[src/rtl/rst_seq_gen_pkg.sv]
// Shared definitions for the reset sequencer: state encoding, default
// lengths and the length-normalisation helpers.
package rst_seq_gen_pkg;

  // Sequencer state encoding (2-bit, legacy-compatible constants)
  localparam logic [1:0] ST_ASSERT  = 2'd0;
  localparam logic [1:0] ST_RELEASE = 2'd1;
  localparam logic [1:0] ST_IDLE    = 2'd2;

  // Power-on defaults for the assert length and the release spacing
  localparam int unsigned DEF_ASSERT_CYC = 16;
  localparam int unsigned DEF_GAP_CYC    = 4;

  // A requested length of zero behaves as a length of one
  function automatic logic [31:0] clamp_len(input logic [31:0] len);
    return (len == 32'd0) ? 32'd1 : len;
  endfunction

  // Counter preload for a phase of the given length. The counter reaches
  // zero one cycle before the phase ends, so the preload is length-1.
  function automatic logic [31:0] len_to_load(input logic [31:0] len);
    return clamp_len(len) - 32'd1;
  endfunction

endpackage

[src/rtl/rst_seq_cnt.sv]
// Loadable saturating down-counter used to time both the assert phase and
// the gaps between domain releases.
module rst_seq_cnt
  import rst_seq_gen_pkg::*;
#(
  parameter int unsigned      CNT_W   = 8,
  parameter logic [CNT_W-1:0] RST_VAL = '0
) (
  input  logic             clk,
  input  logic             rst,
  input  logic             load,
  input  logic [CNT_W-1:0] load_val,
  input  logic             en,
  output logic             zero
);

  logic [CNT_W-1:0] cnt_d;
  logic [CNT_W-1:0] cnt_q;

  // Next count: load has priority, otherwise count down and hold at zero
  always_comb begin
    cnt_d = cnt_q;
    if (load) begin
      cnt_d = load_val;
    end else if (en && (cnt_q != '0)) begin
      cnt_d = cnt_q - 1'b1;
    end
  end

  // Count register with synchronous reset to the power-on preload
  always_ff @(posedge clk) begin
    if (rst) begin
      cnt_q <= RST_VAL;
    end else begin
      cnt_q <= cnt_d;
    end
  end

  assign zero = (cnt_q == '0);

endmodule

[src/rtl/rst_seq_gen.sv]
// Reset generator/sequencer: holds every domain in reset for a minimum
// length after power-up or a software request, then releases the domains
// one at a time (bit 0 first) with a fixed spacing between releases.
module rst_seq_gen
  import rst_seq_gen_pkg::*;
#(
  parameter int unsigned NUM_DOM    = 3,
  parameter int unsigned CNT_W      = 8,
  parameter int unsigned ASSERT_CYC = DEF_ASSERT_CYC,
  parameter int unsigned GAP_CYC    = DEF_GAP_CYC
) (
  input  logic               clk,
  input  logic               rst,
  input  logic               rst_req,
  input  logic [CNT_W-1:0]   assert_len,
  input  logic [CNT_W-1:0]   gap_len,
  output logic [NUM_DOM-1:0] dom_rst_n,
  output logic               busy,
  output logic               done
);

  localparam int unsigned IDX_W = (NUM_DOM > 1) ? $clog2(NUM_DOM) : 1;
  localparam logic [IDX_W-1:0] LAST_IDX = IDX_W'(NUM_DOM - 1);
  localparam logic [CNT_W-1:0] DEF_ASSERT_LD = CNT_W'(len_to_load(32'(ASSERT_CYC)));
  localparam logic [CNT_W-1:0] DEF_GAP_LD    = CNT_W'(len_to_load(32'(GAP_CYC)));

  logic [1:0]         state_d,  state_q;
  logic [IDX_W-1:0]   idx_d,    idx_q;
  logic [NUM_DOM-1:0] dom_d,    dom_q;
  logic               busy_d,   busy_q;
  logic               done_d,   done_q;
  logic [CNT_W-1:0]   gap_ld_d, gap_ld_q;

  logic               cnt_load;
  logic [CNT_W-1:0]   cnt_val;
  logic               cnt_en;
  logic               cnt_zero;

  rst_seq_cnt #(
    .CNT_W   (CNT_W),
    .RST_VAL (DEF_ASSERT_LD)
  ) u_cnt (
    .clk      (clk),
    .rst      (rst),
    .load     (cnt_load),
    .load_val (cnt_val),
    .en       (cnt_en),
    .zero     (cnt_zero)
  );

  // Sequencer next-state: a request restarts everything; otherwise each
  // counter expiry releases the next domain until the last one is out.
  always_comb begin
    state_d  = state_q;
    idx_d    = idx_q;
    dom_d    = dom_q;
    busy_d   = busy_q;
    done_d   = 1'b0;
    gap_ld_d = gap_ld_q;
    cnt_load = 1'b0;
    cnt_val  = gap_ld_q;
    cnt_en   = (state_q != ST_IDLE);

    if (rst_req) begin
      // Request wins over any release due on the same edge, including the
      // final one, so no partial release and no done pulse can escape.
      state_d  = ST_ASSERT;
      idx_d    = '0;
      dom_d    = '0;
      busy_d   = 1'b1;
      gap_ld_d = CNT_W'(len_to_load(32'(gap_len)));
      cnt_load = 1'b1;
      cnt_val  = CNT_W'(len_to_load(32'(assert_len)));
    end else begin
      case (state_q)
        ST_ASSERT: begin
          if (cnt_zero) begin
            dom_d[0] = 1'b1;
            if (NUM_DOM == 1) begin
              state_d = ST_IDLE;
              busy_d  = 1'b0;
              done_d  = 1'b1;
            end else begin
              state_d  = ST_RELEASE;
              idx_d    = IDX_W'(1);
              cnt_load = 1'b1;
            end
          end
        end
        ST_RELEASE: begin
          if (cnt_zero) begin
            for (int unsigned i = 0; i < NUM_DOM; i++) begin
              if (idx_q == IDX_W'(i)) begin
                dom_d[i] = 1'b1;
              end
            end
            if (idx_q == LAST_IDX) begin
              state_d = ST_IDLE;
              busy_d  = 1'b0;
              done_d  = 1'b1;
            end else begin
              idx_d    = idx_q + 1'b1;
              cnt_load = 1'b1;
            end
          end
        end
        ST_IDLE: begin
          cnt_en = 1'b0;
        end
        default: begin
          // Unreachable encoding: recover by rerunning the power-on sequence
          state_d  = ST_ASSERT;
          idx_d    = '0;
          dom_d    = '0;
          busy_d   = 1'b1;
          gap_ld_d = DEF_GAP_LD;
          cnt_load = 1'b1;
          cnt_val  = DEF_ASSERT_LD;
        end
      endcase
    end
  end

  // State, index and output registers with synchronous reset
  always_ff @(posedge clk) begin
    if (rst) begin
      state_q  <= ST_ASSERT;
      idx_q    <= '0;
      dom_q    <= '0;
      busy_q   <= 1'b1;
      done_q   <= 1'b0;
      gap_ld_q <= DEF_GAP_LD;
    end else begin
      state_q  <= state_d;
      idx_q    <= idx_d;
      dom_q    <= dom_d;
      busy_q   <= busy_d;
      done_q   <= done_d;
      gap_ld_q <= gap_ld_d;
    end
  end

  assign dom_rst_n = dom_q;
  assign busy      = busy_q;
  assign done      = done_q;

endmodule

[config.mk]
export PLATFORM = asap7
export DESIGN_NAME = rst_seq_gen
export DESIGN_NICKNAME = d
export VERILOG_FILES = /design/src/rtl/rst_seq_gen_pkg.sv /design/src/rtl/rst_seq_cnt.sv /design/src/rtl/rst_seq_gen.sv
export SDC_FILE = /design/constraint.sdc
export NUM_CORES = 1
export LEC_CHECK = 0
export ABC_AREA = 0
export ABC_CLOCK_PERIOD_IN_PS = 340
export BUFFER_PORTS_ARGS = -buffer_cell BUFx2_ASAP7_75t_R
export CAP_MARGIN = 0
export CORE_ASPECT_RATIO = 0.5
export CORE_MARGIN = 3
export CORE_UTILIZATION = 45
export CORNER = TC
export DETAILED_ROUTE_END_ITERATION = 8
export GPL_TIMING_DRIVEN = 0
export HOLD_SLACK_MARGIN = 2.0
export MAX_ROUTING_LAYER = M5
export PLACE_DENSITY = 0.78
export SYNTH_ARGS = -nofsm -noshare
export SYNTH_HDL_FRONTEND = slang
export SYNTH_SLANG_ARGS = --single-unit
[constraint.sdc]
# times in ps, capacitances in fF
create_clock -name clk -period 340 [get_ports clk]
set_input_delay 17 -clock clk [delete_from_list [all_inputs] [get_ports clk]]
set_output_delay 17 -clock clk [all_outputs]
set_load 1 [all_outputs]
; Word-level counts from Yosys, hierarchy flattened
; Index checks and enable logic that the tools add are counted.
[op_classes]
addsub = 4
n_mul = 0
div = 0
order_cmp = 0
eq_ne = 12
n_shift = 0
n_mux = 33
bitwise_logic = 4
n_reduce_logical = 17
[op_table]
columns = operator, count
row1 = $mux 8, 8
row2 = $logic_not 8->1, 3
row3 = $sub 8x1->8 const B, 3
row4 = $ne 2x2->1 const B, 7
row5 = $mux 1, 13
row6 = $pmux 2 s3, 2
row7 = $reduce_and 4->1, 3
row8 = $mux 2, 5
row9 = $reduce_bool 8->1, 1
row10 = $pmux 1 s3, 2
row11 = $reduce_and 3->1, 2
row12 = $eq 2x1->1 const B, 2
row13 = $eq 2x2->1 const B, 2
row14 = $logic_not 2->1, 2
row15 = $not 1->1, 4
row16 = $pmux 2 s2, 1
row17 = $reduce_or 2->1, 2
row18 = $reduce_or 4->1, 1
row19 = $mux 3, 1
row20 = $reduce_or 3->1, 1
row21 = $add 2x1->2 const B, 1
row22 = $ne 2x1->1 const B, 1
row23 = $pmux 1 s2, 1
row24 = $reduce_bool 2->1, 1
row25 = $logic_and 1x1->1, 1
[word_totals]
ff_bits = 25
latch_bits = 0
ramBits = 0
rom_bits = 0
in_bits = 19
out_inout_bits = 5
memories = 0

; Depth between registers and ports, before layout
; Gate-level depths: netlist of run 1.
[depth]
word_depth = 6
ltp_mapped = 7
depth_no_buf = 5

; Cells and area by module
; Synthesis of run 1 repeated with hierarchy kept, for this count alone.
[hier_totals]
hier_cells = 208
hier_area_um2 = 24.436
[modules_own_cells]
columns = module, instances, cells_each, area_each_um2
row1 = rst_seq_gen, 1, 148, 16.607
row2 = rst_seq_cnt, 1, 60, 7.829

; Worst setup path after synthesis of run 1
; No wires, ideal clock.
[synth_timing]
path_type = register -> register
from = register u_cnt.cnt_q[1]
to = register u_cnt.cnt_q[4]
setup_ps = 20.2
arrival_time_ps = 245.2
t_required_ps = 319.8
slack_ps = 74.7
path_stages_with_launch = 7
n_path_buf = 1
period_less_slack_ps = 265.3
cell_sequence = DFFHQNx1 -> AND5x2 -> AND2x4 -> AO32x1 -> BUFx2 -> OA31x2 -> OA211x2
[synth_via]
elab_chain_cells = 5
word_cells_on_any_way = 11
[synth_rtl]
columns = element, line_no
row1 = start: declaration, rst_seq_cnt.sv:18  ; logic [CNT_W-1:0] cnt_q;
row2 = start signal: assignment, rst_seq_cnt.sv:35  ; cnt_q <= cnt_d;
row3 = branches (longest 5 deep; another with $sub 8x1->8), --
; Parallel ways; which one is timed is not known. The select of a mux whose other input is x is not followed.
; A chain may end at the register's enable or synchronous reset.

; Worst setup path after layout of run 1
; Same ends and word-level chain as after synthesis.

==> impl_metrics.csv, run 1 <==
group,metric,value,unit
drt,vias,1854,
logic_synthesis,synthTopCellsByArea,"DFFHQNx1, AO21x1, NOR2x1",
cts,clock_latency,52,ps
timing,tightest_slew,72.3,ps
drt,drt-wirelength-per-cell,1.90,um
floorplanning,chipWidth,16.4,um
setup_path,path_max_fanout,8,
pwr,power_leakage,22.4,nW
logic_synthesis,syn_area,24.2,um2
final_layout,syn_to_final_growth,12.7,%
drt,ant_nets,0,
setup_path,r2r_setup_slack,60,ps
global_routing,grt_pass1_wl,797,um
cts,cts_buffer_depth,2,
logic_synthesis,synth_fp_nets,217,
drt,drt_iter0_drc,49,
final_layout,nNetsFinal,244,
hold_path,whs_path_depth,3,
logic_synthesis,synthFlopType,"DFFHQNx1",
timing,final_max_slew_viol_count,0,
logic_synthesis,synth_top_area_share,30.1,%
final_layout,drive_gt1_share,34.8,%
cts,ctsHoldBuffers,0,
logic_synthesis,synth_common_cells,"DFFHQNx1, INVx1, AO21x1",
timing,fin_crit,280,ps
final_layout,insertedDiodeCount,0,
global_routing,grt_start_max_net_pins,15,
setup_path,cp.arrival,325,ps
timing,relSlewSlack,77.4,%
global_routing,grt_overflow_total,0,
setup_path,max_stage_delay,78,ps
setup_path,cp-start-kind,"flip-flop",
cts,cts.sinks,25,
logic_synthesis,synthArstFlopShare,0,%
setup_path,cp.required,384,ps
drt,vias_per_cell,7.13,
placement,gp_congestion,0.616,
floorplanning,dieArea,183,um2
logic_synthesis,synth_most_common_cell,"DFFHQNx1",
setup_path,end_kind,"flip-flop",
floorplanning,core,50.1,um2
cts,cts_tree,"built",
cts,numCtsBuffers,3,
timing,rsz0062_at_grt,"false",
floorplanning,fp-row-count,18,
setup_path,critPathKind,"flip-flop to flip-flop",
logic_synthesis,ys_seq_area_share,30.1,%
logic_synthesis,synthCells,198,
timing,finalHoldViolCount,0,
cts,cts_root_buffer,"BUFx2",
run,maxCapViolCount,0,
placement,port-buffer-count,22,
floorplanning,initial_core_util,48.4,%
drt,drc,0,
cts,cts_setup_buffers,0,
floorplanning,ios,24,
placement,place_hpwl,396,um
logic_synthesis,ys_types,34,
global_routing,grt_pass1_vias,1675,
timing,fin_skew,4.99,ps
cts,clk_pin_slew_worst_paths,45,ps
setup_path,crit_chain,"AND5x2 -> AND2x4 -> AO32x1 -> BUFx2 -> OA31x2 -> OA211x2",
hold_path,whs_endpoint,"u_cnt.cnt_q[7]$_SDFFE_PP0P_",
drt,dr.pass1.iters,4,
timing,holdWs,3.98,ps
logic_synthesis,syn_avg_cell_area,0.122,um2
setup_path,r2r-start,"u_cnt.cnt_q[1]$_SDFFE_PP1P_",
cts,htree_num_levels,1,
timing,max_freq,3570,MHz
hold_path,min_from,"rst",
status,status,"complete, no violations",
timing,post-route-period-util,82.5,%
drt,detail_route.wirelength,495,um
setup_path,r2r-end,"u_cnt.cnt_q[4]$_SDFFE_PP0P_",
cts,cts_resized,0,
pwr,peakVddDrop,0.00197,V
setup_path,ff2ff_path_depth,6,
logic_synthesis,ys_warn_count,1,
logic_synthesis,synth_seq_cells,25,
logic_synthesis,yosys.area.top_type,"DFFHQNx1",
global_routing,grt.total_usage,4.23,%
timing,finalSetupViolCount,0,
floorplanning,die_y,11.2,um
pwr,finalPower,0.180,mW
timing,tns,0,ps
hold_path,hold_class,"input pin to flip-flop",
setup_path,cp_slowest_cell,"DFFHQNx1",
pwr,p_per_area,6600,nW/um2
-- cells in the final DEF (no fill, tap or decap), drive strengths merged --
cell type / Yosys / routed
NOR2: 13 / 13
OR3: 10 / 10
OAI21: 4 / 4
OR2: 4 / 4
AO22: 1 / 1
AND2: 11 / 11
NOR3: 2 / 2
OAI22: 1 / 1
AO221: 3 / 3
OA31: 2 / 2
AO211: 1 / 1
OA22: 1 / 1
OR5: 2 / 2
XNOR2: 5 / 5
AO21: 15 / 15
AND3: 11 / 11
AOI21: 9 / 9
AND4: 3 / 3
XOR2: 1 / 1
BUF: 7 / 33
OA21: 11 / 11
OR4: 5 / 5
INV: 25 / 25
DFFHQN: 25 / 25
AND5: 2 / 2
AOI211: 3 / 3
AO32: 5 / 5
OA211: 8 / 8
NAND2: 8 / 8
-- cells by family (layout without fill, tap and decap cells) --
kind of cell | Yosys count | count (layout) | share of synthesized area, %
compound gates | 64 | 64 | 31.0
xor+xnor | 6 | 6 | 4.03
buf+inv | 32 | 58 | 6.73
flops | 25 | 25 | 30.1
simple gates | 71 | 71 | 28.1
-- stage by stage --
| step | util (%) | instances | instance area, um2 | setup slack (ps) |
|---|---|---|---|---|
| 3_3_place_gp | 53.7 | 256 | 26.9 | 63.8 |
| 5_1_grt | 54.5 | 260 | 27.3 | 53.6 |
| 6_report | 54.5 | 260 | 27.3 | 59.7 |
| 4_1_cts | 54.5 | 260 | 27.3 | 62.1 |
| 2_1_floorplan | - | 198 | 24.2 | 74.7 |
| 3_5_place_dp | 53.7 | 256 | 26.9 | 63.1 |
-- worst max path at each step --
stage | start | end | slack [ps] | depth (start not counted)
6_report | u_cnt.cnt_q[1]$_SDFFE_PP1P_ | u_cnt.cnt_q[4]$_SDFFE_PP0P_ | 60 | 6
4_1_cts | u_cnt.cnt_q[1]$_SDFFE_PP1P_ | u_cnt.cnt_q[4]$_SDFFE_PP0P_ | 62 | 6
3_3_place_gp | u_cnt.cnt_q[1]$_SDFFE_PP1P_ | u_cnt.cnt_q[4]$_SDFFE_PP0P_ | 64 | 6
5_1_grt | state_q[0]$_SDFFE_PP0P_ | u_cnt.cnt_q[5]$_SDFFE_PP0P_ | 54 | 6
3_5_place_dp | u_cnt.cnt_q[1]$_SDFFE_PP1P_ | u_cnt.cnt_q[4]$_SDFFE_PP0P_ | 63 | 6
2_1_floorplan | u_cnt.cnt_q[1]$_SDFFE_PP1P_ | u_cnt.cnt_q[4]$_SDFFE_PP0P_ | 75 | 6
-- metal layers --
| metal | vias up | wire (um) | global-route usage [%] |
|---|---|---|---|
| M7 | - | 0 | - |
| M6 | 0 | 0 | - |
| M5 | 0 | 29 | 1.35 |
| M4 | 15 | 65 | 1.91 |
| M3 | 107 | 208 | 5.42 |
| M2 | 972 | 192 | 7.30 |
| M1 | 760 | - | - |
-- state kept, by name (all words and copies together) (netlist names) --
| name | flops |
|---|---|
| gap_ld_q | 8 |
| u_cnt.cnt_q | 8 |
| busy | 1 |
| idx_q | 2 |
| done | 1 |
| dom_rst_n | 3 |
| state_q | 2 |
-- critical path, delay by kind of cell, from the launching register on --
kind                   cells  cell delay (ps)
AOI/OAI and AO/OA          3               83
buffers and inverters      1               28
DFF                        1               78
and+or+nand+nor            2               82
-- area by class of cell --
cell class,instances,area (um2)
Multi-Input combinational cell,141,15.3
Fill cell,269,22.8
Buffer,7,0.525
Sequential cell,25,7.29
Clock buffer,4,0.423
Tap cell,36,1.05
Inverter,25,1.11
Timing Repair Buffer,22,1.60
-- report_power, final --
part	internal [mW]	leakage, nW	switching [mW]	total [mW]
clock network	0.0215	0.512	0.0279	0.0494
logic	0.0185	16.3	0.0180	0.0365
registers	0.0904	5.55	0.00382	0.0943
total	0.130	22.4	0.0498	0.180
Note: power is estimated with default switching activity, not from simulation.
==> run 2: changes to the inputs <==
ABC_CLOCK_PERIOD_IN_PS = 250   (was 340)
PLACE_DENSITY = 0.81   (was 0.78)
clock period = 250 ps   (was 340 ps; I/O delays follow)
==> run 2 against run 1 <==
  * The run now ends with negative setup slack unresolved
  * Core utilization increased by 5.0 points
  * Clock skew increased by 1.5 ps
  * Hold slack got worse by 1.9 ps
  * Via count increased by 7.6%
  * Sequential power up 35%
  * Clock power is 85% higher
  * Largest power group unchanged
==> impl_metrics.csv, run 2 (synthesized netlist as in run 1, its figures left out) <==
group,metric,value,unit
final_layout,nNetsFinal,267,
hold_path,whs_path_depth,5,
final_layout,insertedDiodeCount,0,
cts,cts_root_buffer,"BUFx2",
drt,drt-wirelength-per-cell,1.92,um
timing,post-route-period-util,102,%
placement,place_hpwl,397,um
drt,detail_route.wirelength,542,um
setup_path,path_max_fanout,5,
global_routing,grt_overflow_total,0,
pwr,peakVddDrop,0.00491,V
setup_path,r2r_setup_slack,-6,ps
timing,holdWs,2.08,ps
floorplanning,initial_core_util,48.4,%
timing,fin_crit,256,ps
final_layout,mostFrequentLayoutCells,"BUFx2, DFFHQNx1, BUFx3",
hold_path,min_from,"gap_len[0]",
timing,max_freq,3910,MHz
placement,gp_congestion,0.614,
hold_path,hold_class,"input pin to flip-flop",
pwr,p_per_area,9260,nW/um2
final_layout,final_common_cell,"BUFx2",
drt,drt_iter0_drc,63,
timing,rsz0062_at_grt,"true",
timing,finalSetupViolCount,3,
setup_path,r2r-end,"u_cnt.cnt_q[4]$_SDFFE_PP0P_",
final_layout,drive_gt1_share,42.5,%
cts,numCtsBuffers,3,
pwr,power_leakage,26.8,nW
global_routing,grt.total_usage,4.52,%
setup_path,critPathKind,"flip-flop to flip-flop",
floorplanning,core,50.1,um2
timing,tightest_slew,68.6,ps
final_layout,num-fill-cells,235,
pwr,finalPower,0.276,mW
setup_path,cp-start-kind,"flip-flop",
hold_path,whs_endpoint,"gap_ld_q[0]$_SDFFE_PP1P_",
cts,cts.sinks,25,
timing,relSlewSlack,78.6,%
floorplanning,die_y,11.2,um
floorplanning,dieArea,183,um2
setup_path,cp.required,292,ps
status,violations,"negative setup slack",
global_routing,grt_pass1_vias,1760,
timing,finalHoldViolCount,0,
placement,port-buffer-count,22,
global_routing,grt_start_max_net_pins,16,
floorplanning,ios,24,
timing,final_max_slew_viol_count,0,
cts,clock_latency,54,ps
drt,vias_per_cell,7.05,
cts,cts_tree,"built",
setup_path,ff2ff_path_depth,6,
drt,ant_nets,0,
setup_path,end_kind,"flip-flop",
drt,drc,0,
drt,vias,1994,
timing,tns,-11.2,ps
timing,fin_skew,6.45,ps
drt,dr.pass1.iters,4,
cts,clk_pin_slew_worst_paths,49,ps
floorplanning,chipWidth,16.4,um
setup_path,cp.arrival,298,ps
status,status,"finished, violations left",
cts,cts_buffer_depth,2,
cts,htree_num_levels,1,
timing,final.setup.worst_slack,-5.95,ps
final_layout,syn_to_final_growth,23.0,%
run,maxCapViolCount,0,
floorplanning,fp-row-count,18,
global_routing,grt_pass1_wl,845,um
setup_path,r2r-start,"u_cnt.cnt_q[1]$_SDFFE_PP1P_",
## run 2: worst max path at each step
stage / start / endpoint / cells past startpoint
final: u_cnt.cnt_q[1]$_SDFFE_PP1P_ / u_cnt.cnt_q[4]$_SDFFE_PP0P_ / 6
after floorplan: u_cnt.cnt_q[2]$_SDFFE_PP1P_ / u_cnt.cnt_q[4]$_SDFFE_PP0P_ / 6
after global routing: u_cnt.cnt_q[1]$_SDFFE_PP1P_ / u_cnt.cnt_q[0]$_SDFFE_PP1P_ / 6
after global placement: u_cnt.cnt_q[2]$_SDFFE_PP1P_ / u_cnt.cnt_q[4]$_SDFFE_PP0P_ / 6
after detailed placement: state_q[0]$_SDFFE_PP0P_ / u_cnt.cnt_q[6]$_SDFFE_PP0P_ / 6
after CTS: u_cnt.cnt_q[1]$_SDFFE_PP1P_ / u_cnt.cnt_q[0]$_SDFFE_PP1P_ / 6
## run 2: cell type report
class                      count  area (um2)  area share, %
timing repair buffer          45        3.57           12.0
clock buffer                   4       0.656           2.20
multi-input combinational    142        15.6           52.4
tap                           36        1.05           3.52
sequential                    25        7.29           24.4
buffer                         6       0.496           1.66
inverter                      25        1.12           3.77
## run 2: layer usage
metal | track usage [%] | wire (um) | up-vias
M6 | - | 0 | 0
M3 | 6.34 | 241 | 133
M7 | - | 0 | -
M1 | - | - | 807
M5 | 1.40 | 29 | 0
M2 | 7.41 | 203 | 1040
M4 | 1.84 | 67 | 14
## run 2: power by group
part / total (mW) / internal [mW] / switching (mW)
clock network: 0.0913 / 0.0520 / 0.0393
logic: 0.0575 / 0.0304 / 0.0271
registers: 0.127 / 0.123 / 0.00428
## run 2: timing repair
| item | 4_1_cts | 5_1_grt |
|---|---|---|
| hold buffers | 3 | 0 |
| hold endpoints to repair | 7 | 0 |
| setup endpoints to repair | 7 | 7 |
| setup buffers | 16 | 4 |
| pin swaps | 4 | 4 |
| gates cloned | 1 | 0 |
| gates resized for setup | 5 | 2 |
## run 2: critical path, cell delays in order (launching register included)
cell,delay [ps]
DFFHQNx1,72
AND5x2,47
AND2x4,24
AO32x1,25
BUFx3,23
OA31x2,28
OA211x2,25
## run 2: through the flow
step	worst slack [ps]	util [%]	area (um2)	instances
after detailed placement	-18.1	53.8	27.0	256
final	-5.95	59.5	29.8	283
after CTS	-3.49	58.6	29.4	279
after floorplan	-5.69	-	24.3	198
after global placement	-15.3	53.8	27.0	256
after global routing	-8.62	59.5	29.8	283
==> run 3: changes to the inputs <==
SETUP_SLACK_MARGIN = 10.0   (was not set)
==> run 3 against run 2 <==
  * The run still ends with negative setup slack unresolved
  * Die area did not move
  * Global-route usage down 0.064 points
  * Count of clock-buffer cells in the layout decreased by 1
  * Via count rose by 2.5%
  * Register-to-register slack gained 2 ps
  * Final cell count is 4.2% higher
  * Combinational power rose by 3%
  * Final area rose by 2.6%
==> impl_metrics.csv, run 3 (synthesized netlist as in run 1, its figures left out) <==
group,metric,value,unit
timing,finalHoldViolCount,0,
drt,dr.pass1.iters,4,
setup_path,r2r-end,"u_cnt.cnt_q[4]$_SDFFE_PP0P_",
timing,finalSetupViolCount,1,
drt,m3WireLength,255,um
final_layout,final_common_cell,"BUFx2",
status,status,"finished, violations left",
timing,fin_crit,254,ps
final_layout,insertedDiodeCount,0,
floorplanning,fp-row-count,18,
cts,clk_pin_slew_worst_paths,46,ps
final_layout,multiInputGateArea,15.6,um2
pwr,p_comb_share,24.2,%
drt,drc,0,
timing,holdWs,4.06,ps
floorplanning,die_y,11.2,um
setup_path,worstSetupEndpoint,"u_cnt.cnt_q[4]$_SDFFE_PP0P_",
drt,detail_route.wirelength,559,um
setup_path,path_max_fanout,5,
pwr,clock_power_share,23.4,%
cts,cts.sinks,25,
final_layout,layout.cells.non_filler,295,
cts,cts_tree,"built",
run,maxCapViolCount,0,
drt,wl_m4,80,um
cts,clock_latency,55,ps
final_layout,syn_to_final_growth,26.2,%
drt,vias_per_cell,6.93,
setup_path,r2r-start,"u_cnt.cnt_q[2]$_SDFFE_PP1P_",
drt,ant_nets,0,
setup_path,r2r_setup_slack,-4,ps
timing,final_max_slew_viol_count,0,
cts,cts_root_buffer,"BUFx2",
placement,gp_congestion,0.612,
global_routing,grt_pass1_wl,834,um
drt,drt_iter0_drc,48,
final_layout,final_util,61.0,%
setup_path,end_kind,"flip-flop",
placement,place_hpwl,407,um
floorplanning,core,50.1,um2
timing,max_freq,3930,MHz
timing,tns,-4.26,ps
timing,post-route-period-util,102,%
timing,rsz0062_at_grt,"true",
final_layout,drive_gt1_share,45.2,%
global_routing,grt.total_usage,4.45,%
pwr,power_leakage,28.3,nW
setup_path,cp-start-kind,"flip-flop",
setup_path,critPathKind,"flip-flop to flip-flop",
pwr,switchingPower,0.0736,mW
final_layout,regArea,7.29,um2
hold_path,hold_class,"input pin to flip-flop",
pwr,finalPower,0.244,mW
global_routing,grt_pass1_vias,1806,
floorplanning,initial_core_util,48.4,%
timing,tightest_slew,70.0,ps
timing,final.setup.worst_slack,-4.26,ps
pwr,switching_share,30.2,%
pwr,seqPwrFrac,52.3,%
timing,relSlewSlack,78.1,%
global_routing,grt_start_max_net_pins,17,
pwr,peakVddDrop,0.00310,V
cts,numCtsBuffers,3,
floorplanning,dieArea,183,um2
cts,cts_buffer_depth,2,
placement,placed_cells,256,
status,violations,"negative setup slack",
setup_path,cp.required,295,ps
drt,wl_m2,198,um
final_layout,num-fill-cells,237,
final_layout,nNetsFinal,279,
pwr,intPower,0.170,mW
final_layout,mostFrequentLayoutCells,"BUFx2, BUFx3, DFFHQNx1",
drt,drt-wirelength-per-cell,1.89,um
setup_path,cp.arrival,299,ps
timing,fin_skew,7.97,ps
floorplanning,chipWidth,16.4,um
global_routing,grt_overflow_total,0,
floorplanning,ios,24,
cts,htree_num_levels,1,
pwr,p_per_area,7970,nW/um2
setup_path,crit_path_start,"u_cnt.cnt_q[2]$_SDFFE_PP1P_",
setup_path,ff2ff_path_depth,6,
placement,port-buffer-count,22,
drt,vias,2043,
run 3: metrics by stage:
| step | worst slack [ps] | instance area, um2 |
|---|---|---|
| 5_1_grt | -8.88 | 30.6 |
| 4_1_cts | -4.30 | 28.9 |
| 2_1_floorplan | -5.11 | 24.3 |
| 3_5_place_dp | -16.3 | 27.0 |
| 6_report | -4.26 | 30.6 |
| 3_3_place_gp | -15.0 | 27.0 |
run 3: per-layer routing:
layer / part of all wire [%] / global-route usage (%) / vias up
M4: 14 / 1.84 / 14
M7: 0 / - / -
M3: 46 / 6.19 / 132
M1: - / - / 831
M2: 35 / 7.29 / 1066
M5: 4.5 / 1.44 / 0
M6: 0 / - / 0
run 3: timing repair:
item                                    CTS  global route
cloned                                    0             1
pin swaps                                 4             6
gates resized for setup                   4             5
setup buffers                            12            17
hold endpoints to repair                  7             0
hold buffers                              6             0
endpoints found under the setup margin    8             9
run 3: final cells by class:
class                           instances  share of cell area, %
Tap cell                               36                   3.43
Clock inverter                          1                  0.381
Multi-Input combinational cell        142                   51.1
Clock buffer                            3                  0.715
Buffer                                  6                   1.81
Inverter                               25                   3.67
Timing Repair Buffer                   57                   15.1
Sequential cell                        25                   23.8
run 3: worst min-delay path by stage:
| stage | depth (start not counted) | start | to | slack [ps] |
|---|---|---|---|---|
| after global placement | 1 | dom_rst_n[2]$_SDFFE_PP0P_ | dom_rst_n[2]$_SDFFE_PP0P_ | 53 |
| after CTS | 4 | assert_len[0] | u_cnt.cnt_q[1]$_SDFFE_PP1P_ | 3 |
| after floorplan | 2 | rst | gap_ld_q[2]$_SDFFE_PP0P_ | 39 |
| after detailed placement | 1 | dom_rst_n[2]$_SDFFE_PP0P_ | dom_rst_n[2]$_SDFFE_PP0P_ | 54 |
| final | 4 | assert_len[0] | u_cnt.cnt_q[1]$_SDFFE_PP1P_ | 4 |
| after global routing | 4 | assert_len[0] | u_cnt.cnt_q[1]$_SDFFE_PP1P_ | 3 |
run 3: power groups by stage:
stage          combinational (mW)  sequential [mW]  clock, mW
6_report                   0.0591            0.128     0.0571
5_1_grt                    0.0617            0.128     0.0613
4_1_cts                    0.0535            0.128     0.0574
3_5_place_dp               0.0496            0.133          0
3_3_place_gp               0.0487            0.133          0
2_1_floorplan              0.0373            0.133          0
run 3: worst max-delay path, cell delays in order (launching register included):
cell and delay (ps):
DFFHQNx1 71, AND5x2 48, AND2x4 24, AO32x1 25
BUFx3 24, OA31x2 28, OA211x2 25
